This run uses the IHP SG13G2 PDK with a modified .lib file. The gates' delay, capacitance and power values were changed, so the results differ from those of the original IHP SG13G2. The other PDK files (.lef, .gds, wire RC) are unchanged.

### src/rtl/step_clock_gen_pkg.sv
// Shared types and constants for the single-step / free-run CPU clock-enable generator.
package step_clk_pkg;

  typedef enum logic [1:0] {
    IDLE         = 2'd0,
    PRESS_WAIT   = 2'd1,
    HELD         = 2'd2,
    RELEASE_WAIT = 2'd3
  } step_state_t;

  localparam int DEB_TICKS_DEF = 4;
  localparam int DEB_CNT_W     = 4;

endpackage

### src/rtl/step_clock_gen_if.sv
// Slow-clock, button and mode inputs plus the CPU clock-enable outputs of step_clock_gen.
interface step_clock_gen_if #(parameter int CNT_W = 8);
  logic             tick;
  logic             key_n;
  logic             run_mode;
  logic             cpu_en;
  logic [CNT_W-1:0] step_cnt;
  logic             busy;

  modport master (output tick, key_n, run_mode, input cpu_en, step_cnt, busy);
  modport slave  (input tick, key_n, run_mode, output cpu_en, step_cnt, busy);
endinterface

### src/rtl/step_clock_gen_sync_rise.sv
// Two-flop synchronizer with a registered rising-edge strobe.
module sync_rise (
  input  logic clk_in,
  input  logic rst,
  input  logic d,
  output logic rise
);
  logic       meta, sync, prev, armed;
  logic [1:0] vld;

  // armed only sets once a genuinely synchronized low is seen, so a level
  // already high when reset releases never looks like an edge
  always_ff @(posedge clk_in or negedge rst) begin
    if (!rst) begin
      meta  <= 1'b0;
      sync  <= 1'b0;
      prev  <= 1'b0;
      armed <= 1'b0;
      vld   <= 2'b00;
      rise  <= 1'b0;
    end else begin
      meta  <= d;
      sync  <= meta;
      prev  <= sync;
      vld   <= {vld[0], 1'b1};
      armed <= armed | (vld[1] & ~sync);
      rise  <= sync & ~prev & armed;
    end
  end
endmodule

### src/rtl/step_clock_gen.sv
// CPU clock-enable generator: one pulse per slow tick in free-run, one per debounced key press in step mode.
module step_clock_gen
  import step_clk_pkg::*;
#(
  parameter int DEB_TICKS = DEB_TICKS_DEF,
  parameter int CNT_W     = 8
) (
  input logic              clk_in,
  input logic              rst,
  step_clock_gen_if.slave  bus
);
  // state        | meaning
  // IDLE         | key released and stable, waiting for a low sample
  // PRESS_WAIT   | key low, counting consecutive low tick samples
  // HELD         | press accepted (pulse issued), waiting for a high sample
  // RELEASE_WAIT | key high, counting consecutive high tick samples

  localparam logic [DEB_CNT_W-1:0] DEB_TC = DEB_CNT_W'(DEB_TICKS);

  logic                 tick_rise;
  logic                 key_m, key_s, run_m, run_s, run_prev, mode_chg;
  logic                 fire, cpu_en_q;
  logic [DEB_CNT_W-1:0] cnt_q, cnt_d;
  logic [CNT_W-1:0]     step_cnt_q;
  step_state_t          state_q, state_d;

  sync_rise u_tick_sync (.clk_in(clk_in), .rst(rst), .d(bus.tick), .rise(tick_rise));

  always_ff @(posedge clk_in or negedge rst) begin
    if (!rst) begin
      key_m    <= 1'b0;
      key_s    <= 1'b0;
      run_m    <= 1'b0;
      run_s    <= 1'b0;
      run_prev <= 1'b0;
    end else begin
      key_m    <= bus.key_n;
      key_s    <= key_m;
      run_m    <= bus.run_mode;
      run_s    <= run_m;
      run_prev <= run_s;
    end
  end

  assign mode_chg = run_s ^ run_prev;

  always_comb begin
    state_d = state_q;
    cnt_d   = cnt_q;
    fire    = 1'b0;
    if (mode_chg || run_s) begin
      state_d = IDLE;
      cnt_d   = '0;
    end else if (tick_rise) begin
      case (state_q)
        IDLE: if (!key_s) begin
          state_d = PRESS_WAIT;
          cnt_d   = DEB_CNT_W'(1);
        end
        PRESS_WAIT: if (key_s) begin
          state_d = IDLE;
          cnt_d   = '0;
        end else if (cnt_q + 1'b1 == DEB_TC) begin
          state_d = HELD;
          cnt_d   = '0;
          fire    = 1'b1;
        end else begin
          cnt_d = cnt_q + 1'b1;
        end
        HELD: if (key_s) begin
          state_d = RELEASE_WAIT;
          cnt_d   = DEB_CNT_W'(1);
        end
        RELEASE_WAIT: if (!key_s) begin
          state_d = HELD;
          cnt_d   = '0;
        end else if (cnt_q + 1'b1 == DEB_TC) begin
          state_d = IDLE;
          cnt_d   = '0;
        end else begin
          cnt_d = cnt_q + 1'b1;
        end
        default: begin
          state_d = IDLE;
          cnt_d   = '0;
        end
      endcase
    end
  end

  always_ff @(posedge clk_in or negedge rst) begin
    if (!rst) begin
      state_q    <= IDLE;
      cnt_q      <= '0;
      cpu_en_q   <= 1'b0;
      step_cnt_q <= '0;
    end else begin
      state_q    <= state_d;
      cnt_q      <= cnt_d;
      cpu_en_q   <= (run_s & tick_rise & ~mode_chg) | fire;
      step_cnt_q <= step_cnt_q + CNT_W'(cpu_en_q);
    end
  end

  assign bus.cpu_en   = cpu_en_q;
  assign bus.step_cnt = step_cnt_q;
  assign bus.busy     = (state_q != IDLE);
endmodule

### src/flat_wrapper.sv
// flat-port wrapper written by rule: the top's interface ports become plain ports
module step_clock_gen_flat import step_clk_pkg::*;
#(
  parameter int DEB_TICKS = DEB_TICKS_DEF,
  parameter int CNT_W     = 8
)
  (clk_in, rst, bus_tick, bus_key_n, bus_run_mode, bus_cpu_en, bus_step_cnt, bus_busy);
  step_clock_gen_if #(.CNT_W(CNT_W)) bus_i ();
  input logic clk_in;
  input logic rst;
  input wire logic [$bits(bus_i.tick)-1:0] bus_tick;
  input wire logic [$bits(bus_i.key_n)-1:0] bus_key_n;
  input wire logic [$bits(bus_i.run_mode)-1:0] bus_run_mode;
  output wire logic [$bits(bus_i.cpu_en)-1:0] bus_cpu_en;
  output wire logic [$bits(bus_i.step_cnt)-1:0] bus_step_cnt;
  output wire logic [$bits(bus_i.busy)-1:0] bus_busy;
  assign bus_i.tick = bus_tick;
  assign bus_i.key_n = bus_key_n;
  assign bus_i.run_mode = bus_run_mode;
  assign bus_cpu_en = bus_i.cpu_en;
  assign bus_step_cnt = bus_i.step_cnt;
  assign bus_busy = bus_i.busy;
  step_clock_gen #(.DEB_TICKS(DEB_TICKS), .CNT_W(CNT_W)) u_core (.clk_in(clk_in), .rst(rst), .bus(bus_i));
endmodule
### config.mk
export PLATFORM = ihp-sg13g2
export DESIGN_NAME = step_clock_gen_flat
export DESIGN_NICKNAME = d
export VERILOG_FILES = /design/src/rtl/step_clock_gen_pkg.sv /design/src/rtl/step_clock_gen_if.sv /design/src/rtl/step_clock_gen_sync_rise.sv /design/src/rtl/step_clock_gen.sv /design/src/flat_wrapper.sv
export SDC_FILE = /design/constraint.sdc
export NUM_CORES = 1
export LEC_CHECK = 0
export ABC_AREA = 1
export BUFFER_PORTS_ARGS = -buffer_cell sg13g2_buf_2
export CORE_MARGIN = 20
export CORE_UTILIZATION = 50
export CTS_BUF_LIST = sg13g2_buf_16
export DETAILED_ROUTE_END_ITERATION = 8
export LIB_FILES = /design/modified/sg13g2_stdcell_typ_1p20V_25C.lib
export PLACE_DENSITY_LB_ADDON = 0.05
export SLEW_MARGIN = 10
export SYNTH_ARGS = -nofsm -noshare
export SYNTH_HDL_FRONTEND = slang
export SYNTH_HIERARCHICAL = 1
export SYNTH_SLANG_ARGS = --single-unit
### constraint.sdc
create_clock -name clk_in -period 0.8 [get_ports clk_in]
set_input_delay 0.12 -clock clk_in [delete_from_list [all_inputs] [get_ports clk_in]]
set_output_delay 0.12 -clock clk_in [all_outputs]
set_load 0.05 [all_outputs]
### ihp-sg13g2_excerpts/config.mk
# Some lines of ihp-sg13g2/config.mk
# The design's config.mk overrides what is set with ?=.
export DONT_USE_CELLS += \
sg13g2_lgcp_1 \
sg13g2_sighold \
sg13g2_slgcp_1 \
sg13g2_dfrbp_2
export CORE_MARGIN ?= 17.5
export PLACE_DENSITY ?= 0.65
export MIN_ROUTING_LAYER    ?= Metal2
export MAX_ROUTING_LAYER    ?= Metal5
### ihp-sg13g2_excerpts/tech.lef
# Some lines of ihp-sg13g2/lef/sg13g2_tech.lef
LAYER Metal2
  TYPE ROUTING ;
  DIRECTION VERTICAL ;
  PITCH 0.48 ;
  WIDTH 0.20 ;
END Metal2
LAYER Metal3
  TYPE ROUTING ;
  DIRECTION HORIZONTAL ;
  PITCH 0.42 ;
  WIDTH 0.20 ;
END Metal3
LAYER Metal4
  TYPE ROUTING ;
  DIRECTION VERTICAL ;
  PITCH 0.48 ;
  WIDTH 0.20 ;
END Metal4
LAYER Metal5
  TYPE ROUTING ;
  DIRECTION HORIZONTAL ;
  PITCH 0.42 ;
  WIDTH 0.20 ;
END Metal5
# Some lines of ihp-sg13g2/lef/sg13g2_stdcell.lef
SITE CoreSite
  CLASS CORE ;
  SIZE 0.48 BY 3.78 ;
END CoreSite
### ihp-sg13g2_excerpts/setRC.tcl
# Some lines of ihp-sg13g2/setRC.tcl
# kohm/um and pF/um, for estimates until the routed wires are extracted.
set_layer_rc -layer Metal2 -resistance 2.53519E-03 -capacitance 1.69121E-04
set_layer_rc -layer Metal3 -resistance 1.54329E-03 -capacitance 1.82832E-04
set_layer_rc -layer Metal4 -resistance 6.31424E-04 -capacitance 1.66454E-04
set_layer_rc -layer Metal5 -resistance 6.84051E-04 -capacitance 8.57431E-05
set_wire_rc -signal -resistance 2.07259E-03 -capacitance 1.73072E-04
set_wire_rc -clock -resistance 2.48603E-03 -capacitance 1.44812E-04
### ihp-sg13g2_excerpts/modified/cells.lib
/* modified .lib: these are not the original PDK's values */
/* Excerpt of the modified library that the flow read. It holds, for a selection of cell families,
   the type with the most instances after synthesis of the first run. Some cells of the worst setup
   path after synthesis of the first run are included. Some of that path's arcs have their delay
   table, with only the index points near the path's slews and loads. The other tables are samples,
   cut to their first index points. Other cells, attributes and tables are omitted. */
/* /design/modified/sg13g2_stdcell_typ_1p20V_25C.lib (modified) */
library (sg13g2_stdcell_typ_1p20V_25C) {
  delay_model : table_lookup;
  capacitive_load_unit (1,pf);
  leakage_power_unit : "1pW";
  time_unit : "1ns";
  voltage_unit : "1V";
  input_threshold_pct_fall : 50;
  input_threshold_pct_rise : 50;
  nom_voltage : 1.2;
  output_threshold_pct_fall : 50;
  output_threshold_pct_rise : 50;
  slew_lower_threshold_pct_fall : 20;
  slew_lower_threshold_pct_rise : 20;
  slew_upper_threshold_pct_fall : 80;
  slew_upper_threshold_pct_rise : 80;
  power_lut_template (POWER_7x7ds1) {
    variable_1 : input_transition_time;
    variable_2 : total_output_net_capacitance;
  }
  lu_table_template (TIMING_DELAY_7x7ds1) {
    variable_1 : input_net_transition;
    variable_2 : total_output_net_capacitance;
  }
  power_lut_template (passive_POWER_7x1ds1) {
    variable_1 : input_transition_time;
  }
  cell (sg13g2_a21oi_1) {
    area : 9.072;
    cell_leakage_power : 145.386;
    pin (Y) {
      direction : "output";
      function : "!((A1*A2)+B1)";
      timing () {
        related_pin : "A1";
        timing_sense : negative_unate;
        timing_type : combinational;
        cell_rise (TIMING_DELAY_7x7ds1) {
          index_1 ("0.0186, 0.0966, 0.174");
          index_2 ("0.001, 0.0234");
          values ( \
            "0.0440956, 0.167981", \
            "0.0682889, 0.198492", \
            "0.0815324, 0.224145" \
          );
        }
      }
    }
    pin (A1) {
      direction : "input";
      capacitance : 0.00418935;
      rise_capacitance : 0.00415043;
      fall_capacitance : 0.00422827;
    }
    pin (A2) {
      direction : "input";
      capacitance : 0.00423879;
      rise_capacitance : 0.00430319;
      fall_capacitance : 0.00417439;
    }
    pin (B1) {
      direction : "input";
      capacitance : 0.00400082;
      rise_capacitance : 0.00409883;
      fall_capacitance : 0.00390283;
    }
  }
  cell (sg13g2_and3_1) {
    area : 12.7008;
    cell_leakage_power : 178.928;
    pin (X) {
      direction : "output";
      function : "(A*B*C)";
      timing () {
        related_pin : "B";
        timing_sense : positive_unate;
        timing_type : combinational;
        cell_rise (TIMING_DELAY_7x7ds1) {
          index_1 ("0.0966, 0.174, 0.3294");
          index_2 ("0.001, 0.0234");
          values ( \
            "0.0869533, 0.137999", \
            "0.102213, 0.154374", \
            "0.124973, 0.17922" \
          );
        }
      }
    }
    pin (A) {
      direction : "input";
      capacitance : 0.00256108;
      rise_capacitance : 0.00255389;
      fall_capacitance : 0.00256826;
    }
    pin (B) {
      direction : "input";
      capacitance : 0.00253955;
      rise_capacitance : 0.0025821;
      fall_capacitance : 0.00249701;
    }
    pin (C) {
      direction : "input";
      capacitance : 0.0025477;
      rise_capacitance : 0.00260238;
      fall_capacitance : 0.00249303;
    }
  }
  cell (sg13g2_and4_1) {
    area : 14.5152;
    pin (X) {
      direction : "output";
      function : "(A*B*C*D)";
      timing () {
        related_pin : "B";
        timing_sense : positive_unate;
        timing_type : combinational;
        cell_rise (TIMING_DELAY_7x7ds1) {
          index_1 ("0.0186, 0.0966, 0.174");
          index_2 ("0.001, 0.0234");
          values ( \
            "0.0854806, 0.141234", \
            "0.105221, 0.161165", \
            "0.120975, 0.177898" \
          );
        }
      }
    }
    pin (A) {
      direction : "input";
      capacitance : 0.00239347;
      rise_capacitance : 0.00237996;
      fall_capacitance : 0.00240697;
    }
    pin (B) {
      direction : "input";
      capacitance : 0.00252075;
      rise_capacitance : 0.00255556;
      fall_capacitance : 0.00248592;
    }
    pin (C) {
      direction : "input";
      capacitance : 0.0025161;
      rise_capacitance : 0.00256032;
      fall_capacitance : 0.00247188;
    }
    pin (D) {
      direction : "input";
      capacitance : 0.00252414;
      rise_capacitance : 0.00257789;
      fall_capacitance : 0.00247038;
    }
  }
  cell (sg13g2_dfrbpq_1) {
    area : 48.9888;
    cell_leakage_power : 694.302;
    pin (Q) {
      direction : "output";
      function : "IQ";
      timing () {
        related_pin : "CLK";
        timing_sense : non_unate;
        timing_type : rising_edge;
        cell_rise (TIMING_DELAY_7x7ds1) {
          index_1 ("0.0186, 0.0966");
          index_2 ("0.039, 0.0648, 0.108");
          values ( \
            "0.296657, 0.377151, 0.511038", \
            "0.33951, 0.419604, 0.553579" \
          );
        }
      }
    }
    pin (CLK) {
      direction : "input";
      capacitance : 0.00318513;
      rise_capacitance : 0.00341475;
      fall_capacitance : 0.00291724;
      internal_power () {
        rise_power (passive_POWER_7x1ds1) {
          index_1 ("0.0186, 0.0966");
          values ( \
            "0.0157969, 0.0152445" \
          );
        }
      }
    }
    pin (D) {
      direction : "input";
      capacitance : 0.00163256;
      rise_capacitance : 0.00162096;
      fall_capacitance : 0.00164418;
    }
    pin (RESET_B) {
      direction : "input";
      capacitance : 0.00584966;
      rise_capacitance : 0.00586108;
      fall_capacitance : 0.00584014;
    }
    ff (IQ,IQN) {
      clear : "RESET_B'";
      clocked_on : "CLK";
      next_state : "D";
    }
  }
  cell (sg13g2_inv_1) {
    area : 5.4432;
    cell_leakage_power : 68.0435;
    pin (Y) {
      direction : "output";
      function : "!(A)";
      timing () {
        related_pin : "A";
        timing_sense : negative_unate;
        timing_type : combinational;
        cell_fall (TIMING_DELAY_7x7ds1) {
          index_1 ("0.0186, 0.0966");
          index_2 ("0.001, 0.0234, 0.039");
          values ( \
            "0.0143163, 0.0519467, 0.0767578", \
            "0.0285726, 0.084852, 0.111947" \
          );
        }
      }
      internal_power () {
        related_pin : "A";
        rise_power (POWER_7x7ds1) {
          index_1 ("0.0186, 0.0966, 0.174");
          index_2 ("0.001, 0.0234, 0.039");
          values ( \
            "0.00177649, 0.00228446, 0.00227748", \
            "0.00177597, 0.00200169, 0.00209139", \
            "0.00199064, 0.00193653, 0.00199071" \
          );
        }
      }
    }
    pin (A) {
      direction : "input";
      capacitance : 0.00398576;
      rise_capacitance : 0.00405769;
      fall_capacitance : 0.00391384;
    }
  }
  cell (sg13g2_nand2_1) {
    area : 7.2576;
    cell_leakage_power : 143.805;
    pin (Y) {
      direction : "output";
      function : "!(A*B)";
      timing () {
        related_pin : "A";
        timing_sense : negative_unate;
        timing_type : combinational;
        cell_rise (TIMING_DELAY_7x7ds1) {
          index_1 ("0.0186, 0.0966, 0.174");
          index_2 ("0.001, 0.0234");
          values ( \
            "0.0256713, 0.0981521", \
            "0.0493873, 0.14635", \
            "0.0612226, 0.184538" \
          );
        }
      }
    }
    pin (A) {
      direction : "input";
      capacitance : 0.00285707;
      rise_capacitance : 0.00289836;
      fall_capacitance : 0.00281578;
    }
    pin (B) {
      direction : "input";
      capacitance : 0.00294834;
      rise_capacitance : 0.00306507;
      fall_capacitance : 0.0028316;
    }
  }
  cell (sg13g2_nor2_1) {
    area : 7.2576;
    cell_leakage_power : 110.288;
    pin (Y) {
      direction : "output";
      function : "!(A+B)";
      timing () {
        related_pin : "B";
        timing_sense : negative_unate;
        timing_type : combinational;
        cell_rise (TIMING_DELAY_7x7ds1) {
          index_1 ("0.0186, 0.0966");
          index_2 ("0.001, 0.0234");
          values ( \
            "0.0301271, 0.142701", \
            "0.0495706, 0.17271" \
          );
        }
        cell_fall (TIMING_DELAY_7x7ds1) {
          index_1 ("0.0186, 0.0966");
          index_2 ("0.001, 0.0234");
          values ( \
            "0.0186479, 0.0626795", \
            "0.036717, 0.101814" \
          );
        }
      }
      internal_power () {
        related_pin : "B";
        rise_power (POWER_7x7ds1) {
          index_1 ("0.0186, 0.0966");
          index_2 ("0.001, 0.0234, 0.039");
          values ( \
            "0.00206115, 0.00244667, 0.00244898", \
            "0.00198418, 0.00221294, 0.00224572" \
          );
        }
      }
    }
    pin (A) {
      direction : "input";
      capacitance : 0.00349678;
      rise_capacitance : 0.00346401;
      fall_capacitance : 0.00352956;
    }
    pin (B) {
      direction : "input";
      capacitance : 0.00335692;
      rise_capacitance : 0.00344169;
      fall_capacitance : 0.00327214;
    }
  }
  cell (sg13g2_o21ai_1) {
    area : 9.072;
    cell_leakage_power : 179.829;
    pin (Y) {
      direction : "output";
      function : "!((A1+A2)*B1)";
      timing () {
        related_pin : "A1";
        timing_sense : negative_unate;
        timing_type : combinational;
        cell_rise (TIMING_DELAY_7x7ds1) {
          index_1 ("0.0186, 0.0966, 0.174");
          index_2 ("0.001, 0.0234, 0.039");
          values ( \
            "0.0507995, 0.169957, 0.251548", \
            "0.0724647, 0.194584, 0.276391", \
            "0.0865518, 0.215661, 0.297767" \
          );
        }
      }
    }
    pin (A1) {
      direction : "input";
      capacitance : 0.00438302;
      rise_capacitance : 0.00450343;
      fall_capacitance : 0.0042626;
    }
    pin (A2) {
      direction : "input";
      capacitance : 0.00434278;
      rise_capacitance : 0.0045858;
      fall_capacitance : 0.00409976;
    }
    pin (B1) {
      direction : "input";
      capacitance : 0.00417252;
      rise_capacitance : 0.00428951;
      fall_capacitance : 0.00405553;
    }
  }
  cell (sg13g2_tiehi) {
    area : 7.2576;
    cell_leakage_power : 66.1954;
    pin (L_HI) {
      direction : "output";
      function : "1";
    }
  }
  cell (sg13g2_xnor2_1) {
    area : 14.5152;
    cell_leakage_power : 216.191;
    pin (Y) {
      direction : "output";
      function : "!(A^B)";
      timing () {
        related_pin : "A";
        timing_sense : non_unate;
        timing_type : combinational;
        cell_rise (TIMING_DELAY_7x7ds1) {
          index_1 ("0.0186, 0.0966, 0.174");
          index_2 ("0.001, 0.0234, 0.039");
          values ( \
            "0.0571159, 0.195736, 0.290164", \
            "0.0860347, 0.229512, 0.324323", \
            "0.104, 0.258685, 0.354315" \
          );
        }
      }
    }
    pin (A) {
      direction : "input";
      capacitance : 0.00747698;
      rise_capacitance : 0.00752112;
      fall_capacitance : 0.00743284;
    }
    pin (B) {
      direction : "input";
      capacitance : 0.00676745;
      rise_capacitance : 0.00679578;
      fall_capacitance : 0.00673912;
    }
  }
}
(results with the modified .lib)
## Word level (Yosys, flattened, before mapping)

Cells that the tools add are included.

| storage, ports and cells | value |
|---|---|
| register bits after elaboration | 27 |
| input port bits | 5 |
| word-level logic and storage cells | 64 |

| operators by class | value |
|---|---|
| reduce and logical (&&, ||, !) cells | 6 |
| mux-type cells | 22 |
| bitwise operators | 11 |
| add/subtract/negate cells | 2 |
| equality and inequality tests | 8 |

Operators by type and width:

| cell | count |
|---|---|
| 2-to-1 mux 4 bit | 7 |
| 2-to-1 mux 2 bit | 8 |
| case mux 4 bit (4 select lines) | 1 |
| adder 8 x 1 -> 8 bit | 1 |
| case mux 2 bit (4 select lines) | 1 |
| bitwise AND 1 bit | 5 |
| 2-to-1 mux 1 bit | 5 |
| AND reduction 5 bit | 1 |
| adder 4 x 1 -> 4 bit, second input constant | 1 |
| == test 2 bit, second input constant | 2 |
| == test 4 x 3 -> 1 bit, second input constant | 1 |
| inequality test 4 x 1 -> 1 bit, second input constant | 1 |
| inequality test 4 bit, second input constant | 1 |
| nonzero test 2 bit | 2 |
| inequality test 3 x 1 -> 1 bit, second input constant | 1 |
| inequality test 3 bit, second input constant | 1 |
| inverter 1 bit | 3 |
| AND reduction 3 bit | 1 |
| == test 2 x 1 -> 1 bit, second input constant | 1 |
| logical NOT 2 bit | 1 |
| OR 1 bit | 2 |
| logical OR 1 bit | 1 |
| XOR 1 bit | 1 |

## Logic depth before layout (Yosys ltp)

Gate-level depths: netlist of the first run.

| depth | value |
|---|---|
| depth in word-level cells | 8 |
| depth in mapped cells | 9 |
| gate-level depth less buffers | 9 |

## Hierarchy

Netlist of the first run, hierarchy kept.

By module, submodules not included:

| module | sequential area each (µm²) | instances | cells each | area each (µm²) |
|---|---|---|---|---|
| step_clock_gen | 979.8 | 1 | 97 | 1696.5 |
| sync_rise | 342.9 | 1 | 13 | 391.9 |

## Worst setup path after synthesis of the first run

Ideal clock, no wire load.

| timing | value |
|---|---|
| path type | register -> register |
| start | reg u_core.cpu_en_q (netlist: u_core/bus.cpu_en) |
| end | reg u_core.step_cnt_q[7] (netlist: u_core/bus.step_cnt[7]) |
| arrival time | 0.817 ns |
| path buffers | 0 |
| setup slack | -0.146 ns |
| stages on the path, launching flop included | 7 |
| clock period less this slack | 0.946 ns |
| setup time | 0.129 ns |
| data required time | 0.671 ns |
| path through | dfrbpq_1 -> and3_1 -> and3_2 -> and4_1 -> nor2_1 -> nor2_1 -> inv_1 |

| on the way | value |
|---|---|
| cells in the longest elaborated chain, start to end | 1 |

RTL lines:

| item | line | source |
|---|---|---|
| start: declaration | step_clock_gen.sv:22 | `logic fire, cpu_en_q;` |
| start signal: assignment | step_clock_gen.sv:100 | `cpu_en_q <= (run_s & tick_rise & ~mode_chg) \| fire;` |
| adder 8 x 1 -> 8 bit | step_clock_gen.sv:101 | `step_cnt_q <= step_cnt_q + CNT_W'(cpu_en_q);` |
| end signal: assignment | step_clock_gen.sv:101 |  |
| end: declaration | step_clock_gen.sv:24 | `logic [CNT_W-1:0] step_cnt_q;` |

No other way between the ends.
A chain may end at the register's enable or synchronous reset.

## Worst setup path in the final report of the first run

| timing | value |
|---|---|
| start | reg u_core.state_q[0] |
| end | reg u_core.cnt_q[2] |

| on the way | value |
|---|---|
| cells in the longest elaborated chain, start to end | 4 |
| elaborated cells between the ends (all ways) | 10 |

RTL lines:

| item | line | source |
|---|---|---|
| start: declaration | step_clock_gen.sv:25 | `step_state_t state_q, state_d;` |
| start signal: assignment | step_clock_gen.sv:98 | `state_q <= state_d;` |
| == test 2 bit, or another cell as far along | step_clock_gen.sv:55 | `case (state_q)` |
| case mux 4 bit (4 select lines) | step_clock_gen.sv:55 |  |
| 2-to-1 mux 4 bit | step_clock_gen.sv:54 | `end else if (tick_rise) begin` |
| 2-to-1 mux 4 bit | step_clock_gen.sv:51 | `if (mode_chg \|\| run_s) begin` |
| end signal: assignment | step_clock_gen.sv:99 | `cnt_q <= cnt_d;` |
| end: declaration | step_clock_gen.sv:23 | `logic [DEB_CNT_W-1:0] cnt_q, cnt_d;` |

Several ways; a longest one is shown, not always the timed one. The select of a mux whose other input is x is not followed.

## Cells and area after synthesis of the first run, for the excerpt's cell types

Cells by type:

| cell type | count | total area (µm²) |
|---|---|---|
| dfrbpq_1 | 27 | 1322.7 |
| nor2_1 | 21 | 152.4 |
| inv_1 | 11 | 59.9 |
| o21ai_1 | 6 | 54.4 |
| nand2_1 | 4 | 29.0 |
| xnor2_1 | 3 | 43.5 |
| and3_1 | 3 | 38.1 |
| a21oi_1 | 3 | 27.2 |
| and4_1 | 1 | 14.5 |
| tiehi | 1 | 7.3 |
| other types (12) | 30 | 339.3 |
| all cells | 110 | 2088.4 |

## Worst setup path after synthesis of the first run, arc by arc

Ideal clock, no wire load.

| launch | value |
|---|---|
| path type | register -> register |
| clock arrival at the launching flip-flop | 0.0000 ns |

Arcs:

| cell type | timing arc | edge in and out | input transition (ns) | load capacitance (pF) | cell delay (ns) |
|---|---|---|---|---|---|
| dfrbpq_1 | CLK -> Q | rise -> rise | 0.0000 | 0.0645 | 0.3660 |
| and3_1 | B -> X | rise -> rise | 0.2998 | 0.0124 | 0.1480 |
| and3_2 | A -> X | rise -> rise | 0.0490 | 0.0146 | 0.1018 |
| and4_1 | B -> X | rise -> rise | 0.0410 | 0.0069 | 0.1059 |
| nor2_1 | B -> Y | rise -> fall | 0.0401 | 0.0033 | 0.0287 |
| nor2_1 | B -> Y | fall -> rise | 0.0224 | 0.0041 | 0.0465 |
| inv_1 | A -> Y | rise -> fall | 0.0447 | 0.0016 | 0.0204 |

| end of the path | value |
|---|---|
| arrival time | 0.8172 ns |
| data required time | 0.6712 ns |
| setup slack | -0.1460 ns |

(results with the modified .lib)
==> impl_metrics.sql, run 1 <==
INSERT INTO impl_metrics (metric_group, metric, value, unit) VALUES
('sta', 'hold_viol_final', '0', ''),
('floorplan', 'die_outline_area', '0.0109', 'sq mm'),
('sta', 'finalClockSkew', '1.89', 'ps'),
('clock_network', 'cts.path.max_buffers', '2', ''),
('layout', 'fill_cells', '187', ''),
('place', 'port_buffers', '14', ''),
('setup_path', 'timing.critical_path.cells', 'inv_2 > nor3_2 > nor2_2 > nor3_2 > nand3_1 > o21ai_1', ''),
('global_route', 'grt_first_pass_wirelength', '4980', 'um'),
('outcome', 'violations', 'negative setup slack', ''),
('routing', 'drc_errors_left', '0', ''),
('floorplan', 'floorplan.rows', '16', ''),
('layout', 'area_delta_synth_final', '29.6', '%'),
('synthesis', 'syn_area_per_cell', '19.0', 'sq um'),
('layout', 'count_of_nets_after_finishing', '157', ''),
('place', 'place_inst', '140', ''),
('power_and_ir_drop', 'power.density', '1730', 'mW/mm^2'),
('place', 'placedInstanceArea', '0.00238', 'sq mm'),
('routing', 'detailedRoute.firstPassIterationCount', '4', ''),
('floorplan', 'chipHeight', '105', 'um'),
('synthesis', 'sequential_element_share_of_the_synthesized_area', '63.3', '%'),
('clock_network', 'cts_htree_levels', '2', ''),
('outcome', 'outcome', 'complete, but fails checks', ''),
('routing', 'detailedRoute.firstIterationViolations', '22', ''),
('setup_path', 'timing.critical_path.arrival', '870', 'ps'),
('run', 'cap_violations', '0', ''),
('setup_path', 'timing.critical_path.required', '800', 'ps'),
('synthesis', 'synthesis.area', '0.00209', 'sq mm'),
('floorplan', 'initial_core_util', '53.7', '%'),
('hold_path', 'hp-class', 'primary input to flop', ''),
('global_route', 'antenna_violations_before_repair', '0', ''),
('power_and_ir_drop', 'ir_drop', '13200', 'uV'),
('synthesis', 'post_synth_inst_count', '110', ''),
('floorplan', 'tap-cell-count', '0', ''),
('routing', 'via_per_inst', '5.18', ''),
('sta', 'transition_time_at_the_pin_with_the_least_slew_margin', '127', 'ps'),
('sta', 'setup_ws', '-67.6', 'ps'),
('place', 'dp_slack', '-75.0', 'ps'),
('sta', 'peak_freq', '1.15', 'GHz'),
('synthesis', 'postSynthRegisterBits', '27', ''),
('sta', 'period_minus_slack', '868', 'ps'),
('synthesis', 'postSynthNetCount', '115', ''),
('clock_network', 'clkTransAtPathRegs', '30', 'ps'),
('sta', 'final_report_setup_violation_count', '6', ''),
('clock_network', 'clk_root_buffer_cell', 'sg13g2_buf_16', ''),
('layout', 'highest_count_cells_in_the_layout_ignoring_fill_and_taps', 'sg13g2_dfrbpq_1 (21), sg13g2_nor2_1 (19), sg13g2_buf_1 (16), sg13g2_inv_1 (13), sg13g2_buf_2 (13)', ''),
('clock_network', 'clk-insertion-delay-late', '150', 'ps'),
('layout', 'final_common_cell', 'sg13g2_dfrbpq_1', ''),
('clock_network', 'numCtsBuffers', '5', ''),
('power_and_ir_drop', 'final_total_pwr', '4.69', 'mW'),
('setup_path', 'path_common_cell', 'sg13g2_nor3_2', ''),
('floorplan', 'fp.dieW', '105', 'um'),
('setup_path', 'worstSetupStartpointType', 'flop', ''),
('setup_path', 'cell_at_the_slowest_stage_of_the_critical_path', 'sg13g2_dfrbpq_2', ''),
('setup_path', 'cpPeakStageDelay', '230', 'ps'),
('layout', 'final_cell_area', '0.00271', 'sq mm'),
('routing', 'drt.antenna.violating_nets', '0', ''),
('global_route', 'globalRouteTotalUtil', '4.21', '%'),
('clock_network', 'cts_tree', 'built', ''),
('clock_network', 'clock-sinks', '27', ''),
('layout', 'post_layout_nonfiller_instances', '153', ''),
('floorplan', 'io_pins', '15', ''),
('sta', 'post-route-period-util', '108', '%'),
('setup_path', 'setup.worst_path.class', 'flop to flop', ''),
('power_and_ir_drop', 'static-leakage-power', '119', 'nW'),
('global_route', 'globalRoute.totalOverflow', '0', ''),
('sta', 'grt_setup_unrepaired', 'true', ''),
('routing', 'detail_route.wl_per_cell', '18.9', 'um'),
('setup_path', 'cell_family_with_the_largest_share_of_critical_path_delay', 'simple AND/OR/NAND/NOR gates', ''),
('setup_path', 'worstPathBufferInverterCount', '1', ''),
('sta', 'drv_fanout', '0', ''),
('layout', 'antennaDiodeCount', '0', '');
where the power goes:
part | internal [mW] | switching (mW) | total [mW]
Combinational | 0.184 | 0.358 | 0.542
Clock | 0.823 | 0.397 | 1.22
Sequential | 2.86 | 0.0685 | 2.93
Total | 3.87 | 0.823 | 4.69
metal layers:
layer | share of wire [%] | routed length, um | track usage, %
Metal5 | 0 | 0 | 0
Metal2 | 58 | 1680 | 11.5
Metal4 | 0.35 | 10 | 0
Metal3 | 41 | 1200 | 6.10
cell usage after synthesis:
cell              n  area [sq um]
sg13g2_xnor2_1    3          43.5
sg13g2_o21ai_1    6          54.4
sg13g2_xor2_1     1          14.5
sg13g2_and3_1     3          38.1
sg13g2_nor2_2     8          87.1
sg13g2_and2_1     2          18.1
sg13g2_nand3_1    3          27.2
sg13g2_inv_1     11          59.9
sg13g2_nand2_2    2          21.8
sg13g2_inv_4      2          21.8
sg13g2_and4_1     1          14.5
sg13g2_inv_2      3          21.8
sg13g2_a21oi_2    1          14.5
sg13g2_dfrbpq_1  27          1320
sg13g2_nor2_1    21           152
sg13g2_nand2b_1   1          9.07
sg13g2_tiehi      1          7.26
sg13g2_and3_2     1          12.7
sg13g2_nand2_1    4          29.0
sg13g2_a21oi_1    3          27.2
sg13g2_nor3_2     5          81.6
sg13g2_nor3_1     1          9.07
worst reg2reg max path, stage by stage (launching register included):
cell             delay (ps)
sg13g2_dfrbpq_2         230
sg13g2_inv_2             40
sg13g2_nor3_2           110
sg13g2_nor2_2            60
sg13g2_nor3_2           110
sg13g2_nand3_1          130
sg13g2_o21ai_1           50
state kept, by name, summed over array words and instances, names as in the netlist, 2 cells and up:
| register | count |
|---|---|
| u_core/bus.step_cnt | 8 |
| u_core/cnt_q | 4 |
| u_core/state_q | 2 |
| u_core/u_tick_sync/vld | 2 |
worst paths after layout:
kind                                      startpoint                        end  cells after the start
setup reg to reg                   u_core/state_q[0]            u_core/cnt_q[2]                      6
setup / recovery                   u_core/state_q[0]            u_core/cnt_q[2]                      6
hold / removal                          bus_run_mode               u_core/run_m                      1
min in group asynchronous                        rst    u_core/u_tick_sync/prev                      1
max in group asynchronous                        rst     u_core/bus.step_cnt[1]                      2
hold reg to reg            u_core/u_tick_sync/vld[0]  u_core/u_tick_sync/vld[1]                      0
stage by stage:
step                      setup TNS, ps  utilization, %
after floorplan                   -48.8               -
after global placement             -101            61.2
after detailed placement           -198            61.2
after CTS                          -250            68.1
after global routing               -716            69.6
final                              -246            69.6
logic make-up after synthesis:
group           share of synthesized area (%)
simple gates                             24.0
buf+inv                                  4.95
xor+xnor                                 2.78
compound gates                           4.60
flops                                    63.3
other cells                             0.348
repair_timing:
action,4_1_cts,5_1_grt
setup endpoints to repair,6,8
setup buffers,3,2
hold buffers,0,0
resized for setup,2,7
pin swaps,6,11
cell type report:
| class | count | area (sq um) | area share, % |
|---|---|---|---|
| Tie cell | 1 | 7.26 | 0.268 |
| Inverter | 16 | 109 | 4.02 |
| Clock buffer | 5 | 227 | 8.38 |
| Sequential cell | 27 | 1330 | 49.3 |
| Multi-Input combinational cell | 66 | 666 | 24.6 |
| Clock inverter | 3 | 16.3 | 0.603 |
| Timing Repair Buffer | 35 | 348 | 12.9 |
No activity file was read; power rests on OpenSTA's default activity.
==> inputs of run 2 (changes only) <==
--- a/config.mk
+++ b/config.mk
@@ -7,10 +7,10 @@
 export LEC_CHECK = 0
 export ABC_AREA = 1
 export BUFFER_PORTS_ARGS = -buffer_cell sg13g2_buf_2
-export CORE_MARGIN = 20
-export CORE_UTILIZATION = 50
+export CORE_AREA = 20 20 83 86
 export CTS_BUF_LIST = sg13g2_buf_16
 export DETAILED_ROUTE_END_ITERATION = 8
+export DIE_AREA = 0 0 103 106
 export LIB_FILES = /design/modified/sg13g2_stdcell_typ_1p20V_25C.lib
 export PLACE_DENSITY_LB_ADDON = 0.05
 export SLEW_MARGIN = 10
==> constraint.sdc (replaced) <==
create_clock -name clk_in -period 1.1 [get_ports clk_in]
set_input_delay 0.165 -clock clk_in [delete_from_list [all_inputs] [get_ports clk_in]]
set_output_delay 0.165 -clock clk_in [all_outputs]
set_load 0.05 [all_outputs]
(results with the modified .lib)
==> run 2 against run 1 <==
  * The flow now finishes without violations
  * Global-route usage is 0.29 points lower
  * Cell count fell by 12%
  * Utilization down 3.9 points
  * Critical path type unchanged
  * Critical path depth increased by 2
  * Clock skew hardly changed
==> impl_metrics.sql, run 2 (synthesis results as in run 1) <==
INSERT INTO impl_metrics (metric_group, metric, value, unit) VALUES
('clock_network', 'numCtsBuffers', '5', ''),
('floorplan', 'chipHeight', '106', 'um'),
('layout', 'fill_cells', '190', ''),
('setup_path', 'path_common_cell', 'sg13g2_nor2_2', ''),
('sta', 'grt_setup_unrepaired', 'false', ''),
('clock_network', 'clkTransAtPathRegs', '30', 'ps'),
('clock_network', 'clk-insertion-delay-late', '140', 'ps'),
('power_and_ir_drop', 'power.density', '1330', 'mW/mm^2'),
('global_route', 'globalRoute.totalOverflow', '0', ''),
('floorplan', 'initial_core_util', '55.3', '%'),
('layout', 'antennaDiodeCount', '0', ''),
('setup_path', 'worstSetupStartpointType', 'flop', ''),
('place', 'port_buffers', '14', ''),
('setup_path', 'timing.critical_path.depth', '8', ''),
('setup_path', 'timing.critical_path.cells', 'nor2_2 > a21oi_2 > nor2_2 > nor2_2 > inv_4 > nor2_2 > nor2_1 > nor2_2', ''),
('sta', 'peak_freq', '1.10', 'GHz'),
('floorplan', 'die_outline_area', '0.0109', 'sq mm'),
('setup_path', 'cp_max_fo', '6', ''),
('floorplan', 'tap-cell-count', '0', ''),
('layout', 'count_of_nets_after_finishing', '140', ''),
('setup_path', 'timing.critical_path.required', '1110', 'ps'),
('routing', 'finalWirelength', '2730', 'um'),
('global_route', 'grt_max_degree', '9', ''),
('routing', 'detail_route.wl_per_cell', '20.4', 'um'),
('sta', 'post-route-period-util', '82.8', '%'),
('floorplan', 'io_pins', '15', ''),
('sta', 'drv_fanout', '0', ''),
('clock_network', 'clock-sinks', '27', ''),
('clock_network', 'cts_setup_buffers', '0', ''),
('sta', 'period_minus_slack', '911', 'ps'),
('power_and_ir_drop', 'static-leakage-power', '121', 'nW'),
('floorplan', 'core_area', '0.00377', 'sq mm'),
('setup_path', 'worstSetupEndpointType', 'flop', ''),
('place', 'total_half_perimeter_wirelength_after_legalization_and_detailed_placement', '2130', 'um'),
('clock_network', 'cts_tree', 'built', ''),
('setup_path', 'crit_path_end', 'u_core/state_q[1]', ''),
('global_route', 'global_route.usage.metal4', '0', '%'),
('global_route', 'number_of_global_route_vias_before_repair', '804', ''),
('layout', 'final_common_cell', 'sg13g2_dfrbpq_1', ''),
('routing', 'vias', '734', ''),
('power_and_ir_drop', 'final_total_pwr', '3.30', 'mW'),
('setup_path', 'cpPeakStageDelay', '270', 'ps'),
('place', 'place_inst', '128', ''),
('layout', 'highest_count_cells_in_the_layout_ignoring_fill_and_taps', 'sg13g2_dfrbpq_1 (27), sg13g2_nor2_1 (21), sg13g2_buf_2 (15), sg13g2_inv_1 (12), sg13g2_nor2_2 (8)', ''),
('global_route', 'gr-usage-metal2', '9.15', '%'),
('clock_network', 'cts_htree_levels', '2', ''),
('global_route', 'grt_max_usage_layer', 'Metal2', ''),
('clock_network', 'cts.repair.resized', '0', ''),
('run', 'cap_violations', '0', ''),
('routing', 'drc_errors_left', '0', ''),
('layout', 'post_layout_nonfiller_instances', '134', ''),
('layout', 'post_route_cells_drive_above_1_share', '31.3', '%'),
('setup_path', 'cell_family_with_the_largest_share_of_critical_path_delay', 'simple AND/OR/NAND/NOR gates', ''),
('power_and_ir_drop', 'ir_drop', '4880', 'uV'),
('global_route', 'globalRoutemetal3Util', '6.85', '%'),
('sta', 'tightest_slew_margin_relative_to_the_limit', '89.8', '%'),
('setup_path', 'critical_path.startpoint', 'u_core/state_q[0]', ''),
('clock_network', 'post_cts_hold_buffer_count', '0', ''),
('sta', 'transition_time_at_the_pin_with_the_least_slew_margin', '256', 'ps'),
('setup_path', 'worstPathBufferInverterCount', '1', ''),
('layout', 'largest_reg_flops', '8', ''),
('place', 'gp_routability_congestion', '0.477', ''),
('setup_path', 'cell_at_the_slowest_stage_of_the_critical_path', 'sg13g2_dfrbpq_1', ''),
('setup_path', 'setup.reg_to_reg.worst_slack', '190', 'ps'),
('routing', 'drt.antenna.violating_nets', '0', ''),
('floorplan', 'fp.dieW', '103', 'um'),
('sta', 'finalClockSkew', '1.77', 'ps'),
('outcome', 'outcome', 'finished clean', ''),
('setup_path', 'setup.worst_path.class', 'flop to flop', ''),
('routing', 'via_per_inst', '5.48', ''),
('routing', 'detailedRoute.firstPassIterationCount', '4', ''),
('sta', 'final_report_setup_violation_count', '0', ''),
('setup_path', 'timing.critical_path.arrival', '920', 'ps'),
('routing', 'detailedRoute.firstIterationViolations', '19', ''),
('layout', 'area_delta_synth_final', '18.7', '%'),
('sta', 'setup_tns', '0', 'ps'),
('global_route', 'globalRouteTotalUtil', '3.92', '%'),
('sta', 'worst_hold_slack', '117', 'ps'),
('global_route', 'antenna_violations_before_repair', '0', ''),
('hold_path', 'hp-class', 'primary input to flop', ''),
('floorplan', 'floorplan.rows', '16', ''),
('setup_path', 'critical_path.reg2reg.startpoint', 'u_core/state_q[0]', ''),
('global_route', 'grt_first_pass_wirelength', '4710', 'um'),
('clock_network', 'clk_root_buffer_cell', 'sg13g2_buf_16', ''),
('sta', 'hold_viol_final', '0', ''),
('clock_network', 'cts.path.max_buffers', '2', ''),
('setup_path', 'reg2regPathDepth', '8', ''),
('sta', 'slew_violations', '0', ''),
('setup_path', 'rr_endpoint', 'u_core/state_q[1]', '');
## run 2: cell count changes in the layout (fill, tap and decap cells not counted), sizes merged
| cell | delta |
|---|---|
| inv | -2 |
| buf | -17 |
## run 2: final cells by class
class | instances | area [sq um] | share of cell area [%]
clock buffer | 5 | 227 | 9.15
clock inverter | 1 | 5.44 | 0.220
inverter | 16 | 103 | 4.17
multi-input combinational | 66 | 655 | 26.4
sequential | 27 | 1320 | 53.4
tie | 1 | 7.26 | 0.293
timing repair buffer | 18 | 158 | 6.37
## run 2: how the worst min path moves through the flow
| stage | from | end | cells after the start | slack (ps) |
|---|---|---|---|---|
| CTS | bus_run_mode | u_core/run_m | 1 | 110 |
| finish | bus_tick | u_core/u_tick_sync/meta | 1 | 120 |
| detailed placement | u_core/run_m | u_core/run_s | 0 | 210 |
| global placement | u_core/u_tick_sync/meta | u_core/u_tick_sync/sync | 0 | 210 |
| global route | bus_tick | u_core/u_tick_sync/meta | 1 | 110 |
| floorplan | bus_key_n | u_core/key_m | 0 | 200 |
## run 2: routing by layer
| layer | share of wire, % | wire, um | vias up |
|---|---|---|---|
| Metal3 | 47 | 1290 | 2 |
| Metal4 | 0.037 | 1 | 0 |
| Metal5 | 0 | 0 | - |
| Metal1 | - | - | 416 |
| Metal2 | 53 | 1440 | 316 |
## run 2: per-stage QoR
stage               util, %  instance area, sq um  setup WS, ps
floorplan                 -                  2090           154
global placement       59.5                  2250           222
detailed placement     59.5                  2250           207
CTS                    65.7                  2480           192
global route           65.7                  2480           119
finish                 65.7                  2480           189
## run 2: power breakdown
part	switching, mW	total [mW]	internal [mW]
Combinational	0.226	0.312	0.0852
Clock	0.276	0.868	0.592
Sequential	0.0605	2.13	2.06
## run 2: worst register-to-register path, stage delays in order, from the launching register on
cell	delay, ps
sg13g2_dfrbpq_1	270
sg13g2_nor2_2	80
sg13g2_a21oi_2	70
sg13g2_nor2_2	30
sg13g2_nor2_2	120
sg13g2_inv_4	50
sg13g2_nor2_2	60
sg13g2_nor2_1	50
sg13g2_nor2_2	50
==> inputs of run 3 (changes only) <==
==> constraint.sdc (replaced) <==
create_clock -name clk_in -period 0.9 [get_ports clk_in]
set_input_delay 0.135 -clock clk_in [delete_from_list [all_inputs] [get_ports clk_in]]
set_output_delay 0.135 -clock clk_in [all_outputs]
set_load 0.05 [all_outputs]
(results with the modified .lib)
==> run 3 against run 2 <==
  * Maximum frequency rose by 8.1%
  * Global-route usage hardly changed
  * Utilization up 1.3 points
  * Die area stayed put
  * Wire length grew 1.9%
  * Non-clock buffer count up 3
  * Clock power up 24%
==> impl_metrics.sql, run 3 (synthesis results as in run 1) <==
INSERT INTO impl_metrics (metric_group, metric, value, unit) VALUES
('clock_network', 'numCtsBuffers', '5', ''),
('global_route', 'antenna_violations_before_repair', '0', ''),
('place', 'total_half_perimeter_wirelength_after_legalization_and_detailed_placement', '2090', 'um'),
('routing', 'via_per_inst', '5.48', ''),
('layout', 'final_cell_area', '0.00253', 'sq mm'),
('layout', 'count_of_nets_after_finishing', '143', ''),
('floorplan', 'chipHeight', '106', 'um'),
('clock_network', 'cts.path.max_buffers', '2', ''),
('place', 'gp_routability_congestion', '0.469', ''),
('floorplan', 'tap-cell-count', '0', ''),
('global_route', 'grt_first_pass_wirelength', '4650', 'um'),
('power_and_ir_drop', 'final_total_pwr', '4.08', 'mW'),
('hold_path', 'hp-class', 'primary input to flop', ''),
('floorplan', 'fp.dieW', '103', 'um'),
('global_route', 'number_of_global_route_vias_before_repair', '803', ''),
('floorplan', 'io_pins', '15', ''),
('setup_path', 'worstSetupEndpointType', 'flop', ''),
('power_and_ir_drop', 'power.density', '1620', 'mW/mm^2'),
('routing', 'detailedRoute.firstIterationViolations', '20', ''),
('sta', 'peak_freq', '1.19', 'GHz'),
('sta', 'post-route-period-util', '93.7', '%'),
('global_route', 'globalRouteTotalUtil', '3.94', '%'),
('routing', 'routed-wl-metal3', '1190', 'um'),
('routing', 'drc_errors_left', '0', ''),
('layout', 'highest_count_cells_in_the_layout_ignoring_fill_and_taps', 'sg13g2_nor2_1 (21), sg13g2_dfrbpq_1 (21), sg13g2_buf_2 (17), sg13g2_inv_1 (13), sg13g2_nor2_2 (8)', ''),
('setup_path', 'timing.critical_path.required', '920', 'ps'),
('layout', 'antennaDiodeCount', '0', ''),
('clock_network', 'clk_root_buffer_cell', 'sg13g2_buf_16', ''),
('clock_network', 'cts_tree', 'built', ''),
('floorplan', 'die_outline_area', '0.0109', 'sq mm'),
('sta', 'finalClockSkew', '1.22', 'ps'),
('layout', 'post_route_cells_drive_above_1_share', '36.7', '%'),
('routing', 'detailedRoute.firstPassIterationCount', '4', ''),
('floorplan', 'core_area', '0.00377', 'sq mm'),
('routing', 'metal2Wirelength', '1580', 'um'),
('sta', 'grt_setup_unrepaired', 'true', ''),
('power_and_ir_drop', 'static-leakage-power', '120', 'nW'),
('clock_network', 'cts_htree_levels', '2', ''),
('sta', 'drv_fanout', '0', ''),
('routing', 'metal4RoutedLength', '15', 'um'),
('sta', 'hold_viol_final', '0', ''),
('sta', 'final_report_setup_violation_count', '0', ''),
('sta', 'transition_time_at_the_pin_with_the_least_slew_margin', '147', 'ps'),
('setup_path', 'setup.worst_path.class', 'flop to flop', ''),
('layout', 'largest_reg_flops', '8', ''),
('routing', 'finalWirelength', '2780', 'um'),
('global_route', 'globalRoute.totalOverflow', '0', ''),
('place', 'port_buffers', '14', ''),
('sta', 'tightest_slew_margin_relative_to_the_limit', '94.1', '%'),
('place', 'placedInstanceArea', '0.00226', 'sq mm'),
('sta', 'setup_ws', '56.6', 'ps'),
('clock_network', 'clk-insertion-delay-late', '140', 'ps'),
('outcome', 'outcome', 'finished clean', ''),
('sta', 'slew_violations', '0', ''),
('global_route', 'grt_max_degree', '9', ''),
('place', 'dp_slack', '33.5', 'ps'),
('setup_path', 'timing.critical_path.arrival', '860', 'ps'),
('routing', 'vias', '762', ''),
('clock_network', 'post_cts_hold_buffer_count', '0', ''),
('routing', 'detail_route.wl_per_cell', '20.0', 'um'),
('floorplan', 'initial_core_util', '55.3', '%'),
('layout', 'fin_util', '67.0', '%'),
('setup_path', 'cp_max_fo', '6', ''),
('floorplan', 'floorplan.rows', '16', ''),
('routing', 'drt.antenna.violating_nets', '0', ''),
('clock_network', 'clock-sinks', '27', ''),
('sta', 'setup_tns', '0', 'ps'),
('clock_network', 'clkTransAtPathRegs', '30', 'ps'),
('run', 'cap_violations', '0', ''),
('power_and_ir_drop', 'ir_drop', '9740', 'uV'),
('setup_path', 'worstSetupStartpointType', 'flop', ''),
('sta', 'period_minus_slack', '843', 'ps'),
('layout', 'area_delta_synth_final', '21.0', '%');
run 3: cell types whose count changed in the layout (fill, tap and decap cells not counted), sizes merged:
cell,before,now
buf,23,26
inv,17,19
run 3: what timing repair did:
item,CTS,global route
setup buffers,0,2
gates resized for setup,0,4
endpoints found under the setup margin,0,5
run 3: worst paths after layout:
path / endpoint / startpoint / cells past startpoint / slack [ps]
max: u_core/state_q[1] / u_core/state_q[1] / 9 / 60
min: u_core/key_m / bus_key_n / 1 / 90
max in group asynchronous: u_core/bus.step_cnt[2] / rst / 2 / 430
max reg2reg: u_core/state_q[1] / u_core/state_q[1] / 9 / 60
min reg2reg: u_core/u_tick_sync/vld[1] / u_core/u_tick_sync/vld[0] / 0 / 220
min in group asynchronous: u_core/u_tick_sync/vld[0] / rst / 1 / 230
run 3: power by group:
group	switching [mW]	internal [mW]	total, mW
Clock	0.352	0.732	1.08
Combinational	0.283	0.111	0.395
Sequential	0.0681	2.54	2.61
Total	0.703	3.38	4.08
run 3: layout make-up:
cell class / count / area [sq um]
Sequential cell: 27 / 1330
Fill cell: 173 / 1250
Multi-Input combinational cell: 66 / 655
Clock buffer: 5 / 227
Timing Repair Buffer: 21 / 183
Inverter: 16 / 105
Clock inverter: 3 / 16.3
Tie cell: 1 / 7.26
run 3: worst max-delay path, cell delays in order (launching register included):
cell	delay (ps)
sg13g2_dfrbpq_2	230
sg13g2_inv_2	40
sg13g2_nor2_2	40
sg13g2_a21oi_2	60
sg13g2_nor2_2	30
sg13g2_nor2_2	120
sg13g2_inv_4	50
sg13g2_nor2_2	60
sg13g2_and2_1	70
sg13g2_nor2_2	20
run 3: routing by layer:
layer | vias to the layer above | global-route usage, % | share of wire [%]
Metal5 | - | 0 | 0
Metal4 | 0 | 0 | 0.54
Metal3 | 4 | 6.16 | 43
Metal2 | 335 | 10.2 | 57
Metal1 | 423 | - | -
run 3: stage by stage:
step,hold WS [ps],cells
4_1_cts,76.7,137
2_1_floorplan,171,110
5_1_grt,76.8,139
6_report,85.4,139
3_5_place_dp,208,129
3_3_place_gp,209,129
